--- config.mk ---
export PLATFORM = asap7
export DESIGN_NAME = btn_conditioner
export DESIGN_NICKNAME = d
export VERILOG_FILES = /design/src/rtl/btn_conditioner.sv
export SDC_FILE = /design/constraint.sdc
export NUM_CORES = 1
export LEC_CHECK = 0
export ABC_AREA = 1
export BUFFER_PORTS_ARGS = -buffer_cell BUFx2_ASAP7_75t_R
export CAP_MARGIN = 20
export CORE_UTILIZATION = 65
export CORNER = WC
export CTS_BUF_LIST = BUFx8_ASAP7_75t_R
export DETAILED_ROUTE_END_ITERATION = 6
export GPL_TIMING_DRIVEN = 0
export PLACE_DENSITY = 0.84
export SLEW_MARGIN = 20
export SYNTH_ARGS = -nofsm -noshare
export SYNTH_HDL_FRONTEND = slang
export SYNTH_HIERARCHICAL = 1
export SYNTH_MINIMUM_KEEP_SIZE = 0
export SYNTH_SLANG_ARGS = --single-unit
--- constraint.sdc ---
# times in ps, capacitances in fF
create_clock -name clk -period 1350 [get_ports clk]
set_input_delay 67.5 -clock clk [delete_from_list [all_inputs] [get_ports clk]]
set_output_delay 67.5 -clock clk [all_outputs]
set_load 5 [all_outputs]
--- src/rtl/btn_conditioner.sv ---
// btn_conditioner: debounced, auto-repeating push-button step requests with conflict suppression
module btn_channel #(
    parameter int unsigned DEBOUNCE_CYCLES = 512,
    parameter int unsigned REPEAT_DELAY    = 6250,
    parameter int unsigned REPEAT_PERIOD   = 625
) (
    input  logic clk,
    input  logic rst_n,
    input  logic btn,
    output logic ev,
    output logic held_nxt
);
    typedef enum logic [1:0] {IDLE, PRESS_DB, HELD, RELEASE_DB} state_t;
    localparam logic [15:0] DB_LAST = 16'(DEBOUNCE_CYCLES - 1);
    localparam logic [15:0] RD_LAST = 16'(REPEAT_DELAY - 1);
    localparam logic [15:0] RP_LAST = 16'(REPEAT_PERIOD - 1);
    state_t state, state_nxt;
    logic s1, s2;
    logic [15:0] db_cnt, db_nxt, rp_cnt, rp_nxt;
    logic first, first_nxt;
    // synchroniser, state and counter registers
    always_ff @(posedge clk) begin
        if (!rst_n) begin
            s1     <= 1'b0;
            s2     <= 1'b0;
            state  <= IDLE;
            db_cnt <= '0;
            rp_cnt <= '0;
            first  <= 1'b0;
        end else begin
            s1     <= btn;
            s2     <= s1;
            state  <= state_nxt;
            db_cnt <= db_nxt;
            rp_cnt <= rp_nxt;
            first  <= first_nxt;
        end
    end
    // debounce / repeat FSM; repeat counter and first flag survive a release bounce
    always_comb begin
        state_nxt = state;
        db_nxt    = db_cnt;
        rp_nxt    = rp_cnt;
        first_nxt = first;
        ev        = 1'b0;
        case (state)
            IDLE: if (s2) begin
                state_nxt = PRESS_DB;
                db_nxt    = '0;
            end
            PRESS_DB: if (!s2) begin
                state_nxt = IDLE;
                db_nxt    = '0;
            end else if (db_cnt == DB_LAST) begin
                state_nxt = HELD;
                db_nxt    = '0;
                rp_nxt    = '0;
                first_nxt = 1'b1;
                ev        = 1'b1;
            end else begin
                db_nxt = db_cnt + 16'd1;
            end
            HELD: if (!s2) begin
                state_nxt = RELEASE_DB;
                db_nxt    = '0;
            end else if (rp_cnt == (first ? RD_LAST : RP_LAST)) begin
                rp_nxt    = '0;
                first_nxt = 1'b0;
                ev        = 1'b1;
            end else begin
                rp_nxt = rp_cnt + 16'd1;
            end
            default: if (s2) begin
                state_nxt = HELD;
                db_nxt    = '0;
            end else if (db_cnt == DB_LAST) begin
                state_nxt = IDLE;
                db_nxt    = '0;
                rp_nxt    = '0;
                first_nxt = 1'b0;
            end else begin
                db_nxt = db_cnt + 16'd1;
            end
        endcase
        held_nxt = (state_nxt == HELD) || (state_nxt == RELEASE_DB);
    end
endmodule

module btn_conditioner #(
    parameter int unsigned DEBOUNCE_CYCLES = 512,
    parameter int unsigned REPEAT_DELAY    = 6250,
    parameter int unsigned REPEAT_PERIOD   = 625
) (
    input  logic clk,
    input  logic rst_n,
    input  logic btn_incr,
    input  logic btn_decr,
    output logic incr_pulse,
    output logic decr_pulse,
    output logic incr_held,
    output logic decr_held,
    output logic conflict
);
    logic incr_ev, decr_ev, incr_held_nxt, decr_held_nxt;
    btn_channel #(
        .DEBOUNCE_CYCLES(DEBOUNCE_CYCLES),
        .REPEAT_DELAY(REPEAT_DELAY),
        .REPEAT_PERIOD(REPEAT_PERIOD)
    ) u_incr (
        .clk(clk),
        .rst_n(rst_n),
        .btn(btn_incr),
        .ev(incr_ev),
        .held_nxt(incr_held_nxt)
    );
    btn_channel #(
        .DEBOUNCE_CYCLES(DEBOUNCE_CYCLES),
        .REPEAT_DELAY(REPEAT_DELAY),
        .REPEAT_PERIOD(REPEAT_PERIOD)
    ) u_decr (
        .clk(clk),
        .rst_n(rst_n),
        .btn(btn_decr),
        .ev(decr_ev),
        .held_nxt(decr_held_nxt)
    );
    // arbitrate against the opposite button's held state as it will read after this edge
    always_ff @(posedge clk) begin
        if (!rst_n) begin
            incr_pulse <= 1'b0;
            decr_pulse <= 1'b0;
            incr_held  <= 1'b0;
            decr_held  <= 1'b0;
            conflict   <= 1'b0;
        end else begin
            incr_pulse <= incr_ev & ~decr_held_nxt;
            decr_pulse <= decr_ev & ~incr_held_nxt;
            incr_held  <= incr_held_nxt;
            decr_held  <= decr_held_nxt;
            conflict   <= incr_held_nxt & decr_held_nxt;
        end
    end
endmodule
==> results.txt, run 1 <==
status -> finished clean
RSZ-0062 raised after global routing -> no
FF+latch count, synth -> 79
DRT iter0 DRCs -> 84
clk_skew -> 4.22 ps
CP Data Arrival Time -> 554 ps
detailed-route wire length -> 1220 µm
Worst Setup Start Kind -> flip-flop
area of the multi-input gates -> 48.4 µm²
IO buf count -> 8
Setup Fix Bufs, Post-CTS -> 0
CP Capture Type -> flip-flop
grt total ovfl -> 0
TritonCTS buffer count -> 9
Top-Level Pins -> 9
final worst-path cycle share -> 0.361
Post-CTS Hold Buffers -> 0
Worst path max stage delay -> 107 ps
largest net degree at the start of global routing -> 14
gr usage total -> 0.0954
routed via count -> 4974
die height -> 12.9 µm
Hold Path Class -> primary input to flip-flop
worst r2r dst -> u_incr/rp_cnt[0]$_SDFFE_PN0P_
sequential cell area -> 23.0 µm²
min-delay src -> btn_incr
setup slack after layout -> 863 ps
# fillers -> 592
flop-to-flop setup slack -> 863 ps
Comb pwr share -> 0.049
Pre-Repair DR Iteration Count -> 4
Slew headroom -> 0.497
CTS clk-pin slew, worst paths -> 25 ps
CTS tree -> built
YS warnings -> 34
Initial Util -> 0.658
crit-path leading delay family -> simple AND/OR/NAND/NOR gates
Placer Congestion -> 0.547
first-pass GRT wire length -> 2090 µm
Sw Share -> 0.226
Max clock buf depth -> 2
Final min period -> 487 ps
Yosys cell types -> 30
Worst R2R Path Depth -> 7
leakage power -> 1050 nW
hold slack final -> 18.5 ps
Buf/Inv on CP -> 0
Setup Viol. Count Final -> 0
kind of critical path -> flip-flop to flip-flop
Cell Pwr Density -> 1250 mW/mm²
CTS resizes -> 0
Core ar. -> 117 µm²
Peak VDD IR -> 1.10 mV
slowest CP cell -> DFFHQNx1
Final nets -> 667
Hold Path Depth -> 2
synthesized cell area -> 77.1 µm²
worst skew pair latency -> 78 ps
post-layout util -> 0.702
fraction of final layout cells sized beyond drive strength 1 -> 0.195
num rows -> 40
pre-CTS setup slack -> 864 ps
synthesized area per cell -> 0.120 µm²
clock power share -> 0.417
Sum Neg Setup Slack -> 0 ps
ordered cell list for the critical path -> NOR2x2 -> AND2x4 -> NAND2x2 -> OAI21x1 -> NAND2x2 -> OAI21x1 -> NOR2x1
H-tree Lvls -> 3
Wirelength per Cell -> 1.63 µm
vias in the first global route -> 4825
Mapped Nets -> 648
Fmax achieved -> 2050 MHz
Flop pwr share -> 0.534
Via-to-Cell Ratio -> 6.66
sequential area share after synthesis -> 0.299
Worst Path Max Fanout -> 9
NetSw -> 0.0233 mW
dpl hpwl -> 922 µm
Placed Instances -> 732
# diodes -> 0
worst reg2reg path startpoint -> u_incr/db_cnt[0]$_SDFFE_PN0P_
max-slew violation total from the final report -> 0
final hold violations -> 0
Clock Sinks -> 79
hold endpoint -> u_incr/s1$_SDFF_PN0_
Finished Layout Cells -> 747
Die X -> 12.9 µm
Pint -> 0.0787 mW
Syn-to-layout area delta -> 6.75%
post-route DRC violation count -> 0
Data required, critical path -> 1418 ps
Detail Route Antenna Nets -> 0
clk root buf -> BUFx8
Die ar. -> 166 µm²
Syn Inst Count -> 644
max-cap viol count -> 0
Slew @ Worst Pin -> 161 ps
power groups by stage:
| stage | clock, mW | sequential [mW] | combinational [mW] |
|---|---|---|---|
| finish | 0.0430 | 0.0551 | 0.00502 |
| global route | 0.0449 | 0.0551 | 0.00523 |
| CTS | 0.0435 | 0.0551 | 0.00503 |
| detailed placement | 0 | 0.0570 | 0.00502 |
| global placement | 0 | 0.0570 | 0.00500 |
| floorplan | 0 | 0.0570 | 0.00421 |
flip-flops by register name, summed over array words and instances (netlist names):
register,count
u_incr/rp_cnt,16
u_decr/s2,1
u_decr/state,2
decr_pulse,1
u_incr/s2,1
u_incr/db_cnt,16
u_incr/s1,1
u_decr/first,1
u_decr/rp_cnt,16
u_decr/db_cnt,16
conflict,1
u_decr/s1,1
incr_pulse,1
u_incr/state,2
decr_held,1
u_incr/first,1
incr_held,1
logic make-up (layout without fill, tap and decap cells):
logic type / count (synthesis) / in the layout / synth area share
flops: 79 / 79 / 0.299
compound gates: 136 / 136 / 0.192
buf+inv: 105 / 128 / 0.0730
xor+xnor: 22 / 22 / 0.0458
simple gates: 302 / 302 / 0.390
worst reg2reg max path, stage by stage (launching register included):
cell	delay, ps
DFFHQNx1	107
NOR2x2	41
AND2x4	41
NAND2x2	16
OAI21x1	77
NAND2x2	70
OAI21x1	85
NOR2x1	40
cells in the mapped netlist:
cell type / instances / area (µm²)
XNOR2x2: 7 / 1.12
BUFx12f: 1 / 0.262
AND3x1: 16 / 1.40
NAND2x2: 7 / 1.02
NAND2x1: 93 / 8.14
DFFHQNx1: 79 / 23.0
AO21x1: 32 / 2.80
OA21x2: 20 / 2.04
BUFx6f: 3 / 0.437
BUFx2: 13 / 0.948
AND2x4: 1 / 0.146
NOR2x1: 95 / 8.31
AOI21x1: 52 / 6.07
OA211x2: 2 / 0.233
AND2x2: 27 / 2.36
OAI21x1: 27 / 3.15
OR4x1: 3 / 0.306
NOR3x1: 11 / 1.76
INVx2: 2 / 0.117
OR3x1: 16 / 1.40
NOR3x2: 1 / 0.292
AOI221x1: 1 / 0.204
INVx4: 1 / 0.0875
INVx1: 83 / 3.63
XOR2x2: 15 / 2.41
INVx3: 2 / 0.146
NOR2x2: 5 / 0.729
NAND3x1: 25 / 4.01
AND4x1: 2 / 0.204
AOI211x1: 2 / 0.350
layer usage:
| metal | routed length (µm) | share of wire | up-vias | GRT usage |
|---|---|---|---|---|
| M7 | 0 | 0 | - | 0 |
| M6 | 0 | 0 | 0 | 0 |
| M5 | 17 | 0.014 | 0 | 0.0221 |
| M4 | 71 | 0.058 | 19 | 0.0248 |
| M3 | 656 | 0.54 | 177 | 0.208 |
| M2 | 469 | 0.39 | 2691 | 0.207 |
| M1 | - | - | 2087 | - |
how the worst max path moves through the flow:
stage                                   from                              to  slack (ps)  depth (start not counted)
2_1_floorplan  u_decr/db_cnt[0]$_SDFFE_PN0P_  u_decr/rp_cnt[14]$_SDFFE_PN0P_         905                          8
3_3_place_gp   u_decr/db_cnt[0]$_SDFFE_PN0P_  u_decr/rp_cnt[14]$_SDFFE_PN0P_         871                          8
3_5_place_dp   u_decr/db_cnt[0]$_SDFFE_PN0P_  u_decr/rp_cnt[14]$_SDFFE_PN0P_         864                          8
4_1_cts        u_incr/db_cnt[0]$_SDFFE_PN0P_   u_incr/rp_cnt[0]$_SDFFE_PN0P_         862                          7
5_1_grt        u_incr/db_cnt[0]$_SDFFE_PN0P_   u_incr/rp_cnt[5]$_SDFFE_PN0P_         840                          7
6_report       u_incr/db_cnt[0]$_SDFFE_PN0P_   u_incr/rp_cnt[0]$_SDFFE_PN0P_         863                          7
cell usage in the layout, fill, tap and decap left out, drive strengths merged:
cell type	Yosys	routed
NOR2	100	100
NAND2	100	100
INV	88	92
DFFHQN	79	79
AOI21	52	52
BUF	17	36
AO21	32	32
AND2	28	28
OAI21	27	27
NAND3	25	25
OA21	20	20
AND3	16	16
OR3	16	16
XOR2	15	15
NOR3	12	12
XNOR2	7	7
OR4	3	3
AND4	2	2
AOI211	2	2
OA211	2	2
AOI221	1	1
stage by stage:
step           instance area, µm²  power (mW)
6_report                     82.3       0.103
5_1_grt                      82.3       0.105
4_1_cts                      82.3       0.104
3_5_place_dp                 80.0      0.0620
3_3_place_gp                 80.0      0.0620
2_1_floorplan                77.1      0.0612
layout make-up:
type	instances	share of cell area
buffer	17	0.0200
clock buffer	11	0.0234
clock inverter	4	0.00443
inverter	88	0.0484
multi-input combinational	460	0.589
sequential	79	0.280
tap	80	0.0283
timing repair buffer	8	0.00708
Power figures use the tool's default switching activity.
==> run 2: changes to the inputs <==
Settings changed: ABC_AREA 1 to 0, CORE_UTILIZATION 65 to 64, PLACE_DENSITY 0.84 to 0.83.
Clock period 1350 ps to 502 ps, I/O delays scaled along.
==> results.txt, run 2 <==
post-synth top area share -> 0.365 (was 0.299)
Adder-Cell Fraction of Synth Area -> 0 (unchanged)
hold slack final -> 4.85 ps (was 18.5 ps)
failing checks -> negative setup slack
Core ar. -> 96.1 µm² (was 117 µm²)
clk root buf -> BUFx8 (unchanged)
CP Capture Type -> flip-flop (unchanged)
DRT iter0 DRCs -> 117 (was 84)
Comb pwr share -> 0.044 (was 0.049)
leading cell types by count after synthesis -> DFFHQNx1, INVx1, AO21x1 (was NOR2x1, NAND2x1, INVx1)
gr usage total -> 0.103 (was 0.0954)
post-route DRC violation count -> 0 (unchanged)
# diodes -> 0 (unchanged)
die height -> 11.9 µm (was 12.9 µm)
Worst path max stage delay -> 99 ps (was 107 ps)
dpl hpwl -> 766 µm (was 922 µm)
combinational family with the most area after synthesis -> simple AND/OR/NAND/NOR gates (unchanged)
Die X -> 11.9 µm (was 12.9 µm)
Worst Path Max Fanout -> 10 (was 9)
Worst Setup Start Kind -> flip-flop (unchanged)
first-pass GRT wire length -> 1890 µm (was 2090 µm)
top post-synthesis cells by area -> DFFHQNx1, AO21x1, AND3x1 (was DFFHQNx1, NOR2x1, NAND2x1)
Yosys cell types -> 38 (was 30)
num rows -> 36 (was 40)
setup slack after layout -> -1.68 ps (was 863 ps)
Max clock buf depth -> 2 (unchanged)
IO buf count -> 8 (unchanged)
min-delay src -> btn_decr (was btn_incr)
H-tree Lvls -> 3 (unchanged)
worst reg2reg path startpoint -> u_incr/db_cnt[12]$_SDFFE_PN0P_ (was u_incr/db_cnt[0]$_SDFFE_PN0P_)
synthesized cell area -> 63.2 µm² (was 77.1 µm²)
clk_skew -> 4.86 ps (was 4.22 ps)
max-slew violation total from the final report -> 0 (unchanged)
Cell Pwr Density -> 3820 mW/mm² (was 1250 mW/mm²)
Synth area leader -> DFFHQNx1 (unchanged)
Syn-to-layout area delta -> 10.4% (was 6.75%)
Via-to-Cell Ratio -> 7.39 (was 6.66)
NetSw -> 0.0584 mW (was 0.0233 mW)
Final min period -> 504 ps (was 487 ps)
sequential area share after synthesis -> 0.365 (was 0.299)
Die ar. -> 142 µm² (was 166 µm²)
final worst-path cycle share -> 1.00 (was 0.361)
pre-CTS setup slack -> -61.3 ps (was 864 ps)
Wirelength per Cell -> 1.79 µm (was 1.63 µm)
# fillers -> 473 (was 592)
ordered cell list for the critical path -> NAND2x1 -> OR5x1 -> OR5x1 -> BUFx6f -> AND3x1 -> AO21x1 -> BUFx6f -> AO32x1 -> BUFx3 (was NOR2x2 -> AND2x4 -> NAND2x2 -> OAI21x1 -> NAND2x2 -> OAI21x1 -> NOR2x1)
simple-gate area share of the yosys netlist -> 0.309 (was 0.390)
most frequent cells in the layout -> DFFHQNx1, INVx1, BUFx2 (was NOR2x1, NAND2x1, INVx1)
slowest CP cell -> DFFHQNx1 (unchanged)
Buf/Inv on CP -> 3 (was 0)
CTS clk-pin slew, worst paths -> 23 ps (was 25 ps)
routed via count -> 4648 (was 4974)
detailed-route wire length -> 1130 µm (was 1220 µm)
Flop pwr share -> 0.555 (was 0.534)
clock power share -> 0.400 (was 0.417)
synthesized area per cell -> 0.124 µm² (was 0.120 µm²)
kind of critical path -> flip-flop to flip-flop (unchanged)
Post-synth ARST share -> 0 (unchanged)
worst skew pair latency -> 76 ps (was 78 ps)
Compound-Gate Fraction of Synth Area -> 0.198 (was 0.192)
Synth Flop Type -> DFFHQNx1 (unchanged)
vias in the first global route -> 4200 (was 4825)
Final nets -> 558 (was 667)
Peak VDD IR -> 1.81 mV (was 1.10 mV)
Syn Inst Count -> 511 (was 644)
status -> complete, but fails checks (was finished clean)
Slew @ Worst Pin -> 101 ps (was 161 ps)
fraction of final layout cells sized beyond drive strength 1 -> 0.341 (was 0.195)
Data required, critical path -> 575 ps (was 1418 ps)
Initial Util -> 0.658 (about the same)
RSZ-0062 raised after global routing -> yes (was no)
Clock Sinks -> 79 (unchanged)
Mapped Nets -> 515 (was 648)
crit-path leading delay family -> simple AND/OR/NAND/NOR gates (unchanged)
TritonCTS buffer count -> 9 (unchanged)
leakage power -> 975 nW (was 1050 nW)
Detail Route Antenna Nets -> 0 (unchanged)
YS warnings -> 34 (unchanged)
CP Data Arrival Time -> 576 ps (was 554 ps)
Pre-Repair DR Iteration Count -> 6 (was 4)
Slew headroom -> 0.686 (was 0.497)
Fmax achieved -> 1990 MHz (was 2050 MHz)
count leader, synth -> DFFHQNx1 (was NOR2x1)
max-cap viol count -> 0 (unchanged)
Sw Share -> 0.219 (was 0.226)
Hold Path Class -> primary input to flip-flop (unchanged)
Placer Congestion -> 0.557 (was 0.547)
Post-Layout Inst Area -> 69.7 µm² (was 82.3 µm²)
Setup Viol. Count Final -> 1 (was 0)
FF+latch count, synth -> 79 (unchanged)
Placement Cell Area -> 65.9 µm² (was 80.0 µm²)
largest net degree at the start of global routing -> 16 (was 14)
beginning of the critical path -> u_incr/db_cnt[12]$_SDFFE_PN0P_ (was u_incr/db_cnt[0]$_SDFFE_PN0P_)
CTS tree -> built (unchanged)
Top-Level Pins -> 9 (unchanged)
xor and xnor area share after synthesis -> 0.0406 (was 0.0458)
final hold violations -> 0 (unchanged)
commonest non-fill, non-tap cell in the layout -> DFFHQNx1 (was NOR2x1)
Pint -> 0.207 mW (was 0.0787 mW)
grt total ovfl -> 0 (unchanged)
## run 2: cell count changes after synthesis, moves of 19 or more
cell,before,now
AND3x1,16,35
NAND3x1,25,1
NAND2x1,93,20
INVx1,83,64
NOR2x1,95,20
AOI21x1,52,3
## run 2: path summary, 6_finish.rpt
| kind | cells after the start | endpoint | slack, ps |
|---|---|---|---|
| max | 9 | u_incr/first$_SDFFE_PN0P_ | -2 |
| min | 3 | u_decr/s1$_SDFF_PN0_ | 5 |
| max reg2reg | 9 | u_incr/first$_SDFFE_PN0P_ | -2 |
| min reg2reg | 1 | u_incr/s2$_SDFF_PN0_ | 70 |
## run 2: power groups by stage
stage | clock network [mW] | logic (mW) | registers [mW]
after floorplan | 0 | 0.00942 | 0.153
after global placement | 0 | 0.0114 | 0.153
after detailed placement | 0 | 0.0115 | 0.153
after CTS | 0.106 | 0.0118 | 0.148
after global routing | 0.112 | 0.0124 | 0.148
final | 0.107 | 0.0118 | 0.148
## run 2: worst reg2reg max path: stages (launching register included)
cell      delay, ps
DFFHQNx1         99
NAND2x1          20
OR5x1            92
OR5x1            83
BUFx6f           35
AND3x1           24
AO21x1           39
BUFx6f           35
AO32x1           46
BUFx3            27
## run 2: cell type report
type / count / area (µm²) / area share
multi-input cells: 337 / 34.6 / 0.496
flip-flops and latches: 79 / 23.0 / 0.330
inverters: 65 / 2.86 / 0.0410
plain buffers: 29 / 2.68 / 0.0385
repair buffers: 33 / 2.43 / 0.0349
well taps: 72 / 2.10 / 0.0301
clock buffers: 10 / 1.75 / 0.0251
clock inverters: 4 / 0.277 / 0.00397
## run 2: layer usage
layer / up-vias / wire length, µm / global-route usage
M1: 1881 / - / -
M2: 2452 / 442 / 0.247
M3: 297 / 565 / 0.203
M4: 18 / 103 / 0.0247
M5: 0 / 17 / 0.0238
M6: 0 / 0 / 0
M7: - / 0 / 0
## run 2: cells by family (layout without fill, tap and decap cells)
family,after synthesis,after routing
AOI/OAI and AO/OA,115,115
DFF,79,79
buffers and inverters,95,141
and+or+nand+nor,206,206
xor gates and xnor gates,16,16
## run 2: timing repair
item,4_1_cts,5_1_grt
cloned,0,0
setup endpoints to repair,21,14
hold endpoints to repair,2,0
hold buffers,2,0
gates resized for setup,1,2
setup buffers,7,16
pin swaps,4,3
## run 2: stage by stage
step | util | power [mW] | setup TNS [ps] | std cells
4_1_cts | 0.714 | 0.266 | -9.55 | 614
3_5_place_dp | 0.686 | 0.164 | -499 | 591
5_1_grt | 0.726 | 0.272 | -37.4 | 629
6_report | 0.726 | 0.266 | -1.68 | 629
2_1_floorplan | - | 0.162 | -126 | 511
3_3_place_gp | 0.686 | 0.164 | -437 | 591
==> run 3: changes to the inputs <==
Settings changed: RECOVER_POWER set to 50.
==> results.txt, run 3 (synthesis gave the netlist of run 2 again) <==
status -> complete, but fails checks (unchanged)
failing checks -> negative setup slack (unchanged)
Core ar. -> 96.1 µm² (unchanged)
Die X -> 11.9 µm (unchanged)
# fillers -> 475 (was 473)
CP Capture Type -> flip-flop (unchanged)
final hold violations -> 0 (unchanged)
first-pass GRT wire length -> 1890 µm (unchanged)
Hold Path Class -> primary input to flip-flop (unchanged)
final worst-path cycle share -> 1.00 (about the same)
Final min period -> 504 ps (about the same)
detailed-route wire length -> 1130 µm (about the same)
largest net degree at the start of global routing -> 16 (unchanged)
Peak VDD IR -> 1.81 mV (about the same)
commonest non-fill, non-tap cell in the layout -> DFFHQNx1 (unchanged)
Via-to-Cell Ratio -> 7.44 (was 7.39)
crit-path leading delay family -> simple AND/OR/NAND/NOR gates (unchanged)
Detail Route Antenna Nets -> 0 (unchanged)
RSZ-0062 raised after global routing -> yes (unchanged)
dpl hpwl -> 766 µm (unchanged)
routed via count -> 4682 (was 4648)
post-route DRC violation count -> 0 (unchanged)
num rows -> 36 (unchanged)
Slew headroom -> 0.684 (was 0.686)
Wirelength per Cell -> 1.80 µm (was 1.79 µm)
CTS clk-pin slew, worst paths -> 24 ps (was 23 ps)
fraction of final layout cells sized beyond drive strength 1 -> 0.341 (unchanged)
CP Data Arrival Time -> 576 ps (about the same)
Max clock buf depth -> 2 (unchanged)
Syn-to-layout area delta -> 10.3% (was 10.4%)
Clock Sinks -> 79 (unchanged)
Top-Level Pins -> 9 (unchanged)
Cell Pwr Density -> 3820 mW/mm² (about the same)
Placer Congestion -> 0.557 (unchanged)
most frequent cells in the layout -> DFFHQNx1, INVx1, BUFx2 (unchanged)
H-tree Lvls -> 3 (unchanged)
Worst path max stage delay -> 82 ps (was 99 ps)
gr usage total -> 0.103 (unchanged)
clk_skew -> 4.91 ps (was 4.86 ps)
Final nets -> 558 (unchanged)
Slew @ Worst Pin -> 101 ps (about the same)
max-slew violation total from the final report -> 0 (unchanged)
Worst Setup Start Kind -> flip-flop (unchanged)
grt total ovfl -> 0 (unchanged)
IO buf count -> 8 (unchanged)
Placement Cell Area -> 65.9 µm² (unchanged)
Post-Layout Inst Area -> 69.6 µm² (was 69.7 µm²)
Setup Viol. Count Final -> 1 (unchanged)
setup slack after layout -> -1.68 ps (about the same)
leakage power -> 970 nW (was 975 nW)
kind of critical path -> flip-flop to flip-flop (unchanged)
Fmax achieved -> 1990 MHz (about the same)
die height -> 11.9 µm (unchanged)
vias in the first global route -> 4200 (unchanged)
Pre-Repair DR Iteration Count -> 4 (was 6)
Data required, critical path -> 575 ps (about the same)
TritonCTS buffer count -> 9 (unchanged)
worst skew pair latency -> 76 ps (about the same)
Initial Util -> 0.658 (unchanged)
Worst Path Max Fanout -> 10 (unchanged)
DRT iter0 DRCs -> 132 (was 117)
max-cap viol count -> 0 (unchanged)
slowest CP cell -> DFFHQNx1 (unchanged)
CTS tree -> built (unchanged)
# diodes -> 0 (unchanged)
Buf/Inv on CP -> 3 (unchanged)
clk root buf -> BUFx8 (unchanged)
post-layout util -> 0.725 (was 0.726)
Die ar. -> 142 µm² (unchanged)
ordered cell list for the critical path -> OR4x1 -> OR4x1 -> OR5x1 -> BUFx6f -> AND3x1 -> AO21x1 -> BUFx6f -> AO32x1 -> BUFx3 (was NAND2x1 -> OR5x1 -> OR5x1 -> BUFx6f -> AND3x1 -> AO21x1 -> BUFx6f -> AO32x1 -> BUFx3)
-- run 3: tightest hold or removal path: stages --
cell    delay, ps
BUFx2          23
BUFx2          26
AND2x2         27
-- run 3: repair_timing --
action,CTS,global route
hold buffers,2,0
gates cloned,0,0
hold endpoints to repair,2,0
setup buffers,7,16
gates resized for setup,1,2
setup endpoints to repair,21,14
pin swaps,4,3
-- run 3: area by class of cell --
| type | count | area, µm² | share of cell area |
|---|---|---|---|
| clock inverter | 4 | 0.277 | 0.00398 |
| timing repair buffer | 33 | 2.43 | 0.0350 |
| buffer | 29 | 2.60 | 0.0373 |
| sequential | 79 | 23.0 | 0.331 |
| inverter | 65 | 2.86 | 0.0410 |
| tap | 72 | 2.10 | 0.0301 |
| clock buffer | 10 | 1.75 | 0.0251 |
| multi-input combinational | 337 | 34.6 | 0.497 |
-- run 3: per-stage QoR --
stage                     setup TNS [ps]  hold WS [ps]  instances  worst slack [ps]  power (mW)
after detailed placement            -499          61.2        591             -61.3       0.164
after global routing               -37.4          1.76        629             -14.5       0.272
after floorplan                     -126          31.1        511             -36.4       0.162
after CTS                          -9.55          3.94        614             -9.55       0.266
final                              -1.68          5.02        629             -1.68       0.266
after global placement              -437          60.3        591             -57.3       0.164
-- run 3: path summary, 6_finish.rpt --
kind / startpoint / endpoint / slack, ps / cells past startpoint
worst min-delay path: btn_decr / u_decr/s1$_SDFF_PN0_ / 5 / 3
worst max-delay path: u_incr/db_cnt[3]$_SDFFE_PN0P_ / u_incr/first$_SDFFE_PN0P_ / -2 / 9
worst min register to register: u_incr/s1$_SDFF_PN0_ / u_incr/s2$_SDFF_PN0_ / 70 / 1
worst max register to register: u_incr/db_cnt[3]$_SDFFE_PN0P_ / u_incr/first$_SDFFE_PN0P_ / -2 / 9
-- run 3: layer usage --
layer | track usage | wire length, µm | up-vias
M7 | 0 | 0 | -
M6 | 0 | 0 | 0
M5 | 0.0238 | 19 | 0
M4 | 0.0247 | 105 | 23
M3 | 0.203 | 563 | 291
M2 | 0.247 | 445 | 2487
M1 | - | - | 1881
-- run 3: power by group --
part,switching (mW),internal (mW)
Clock,0.0514,0.0550
Sequential,0.000338,0.147
Combinational,0.00661,0.00452
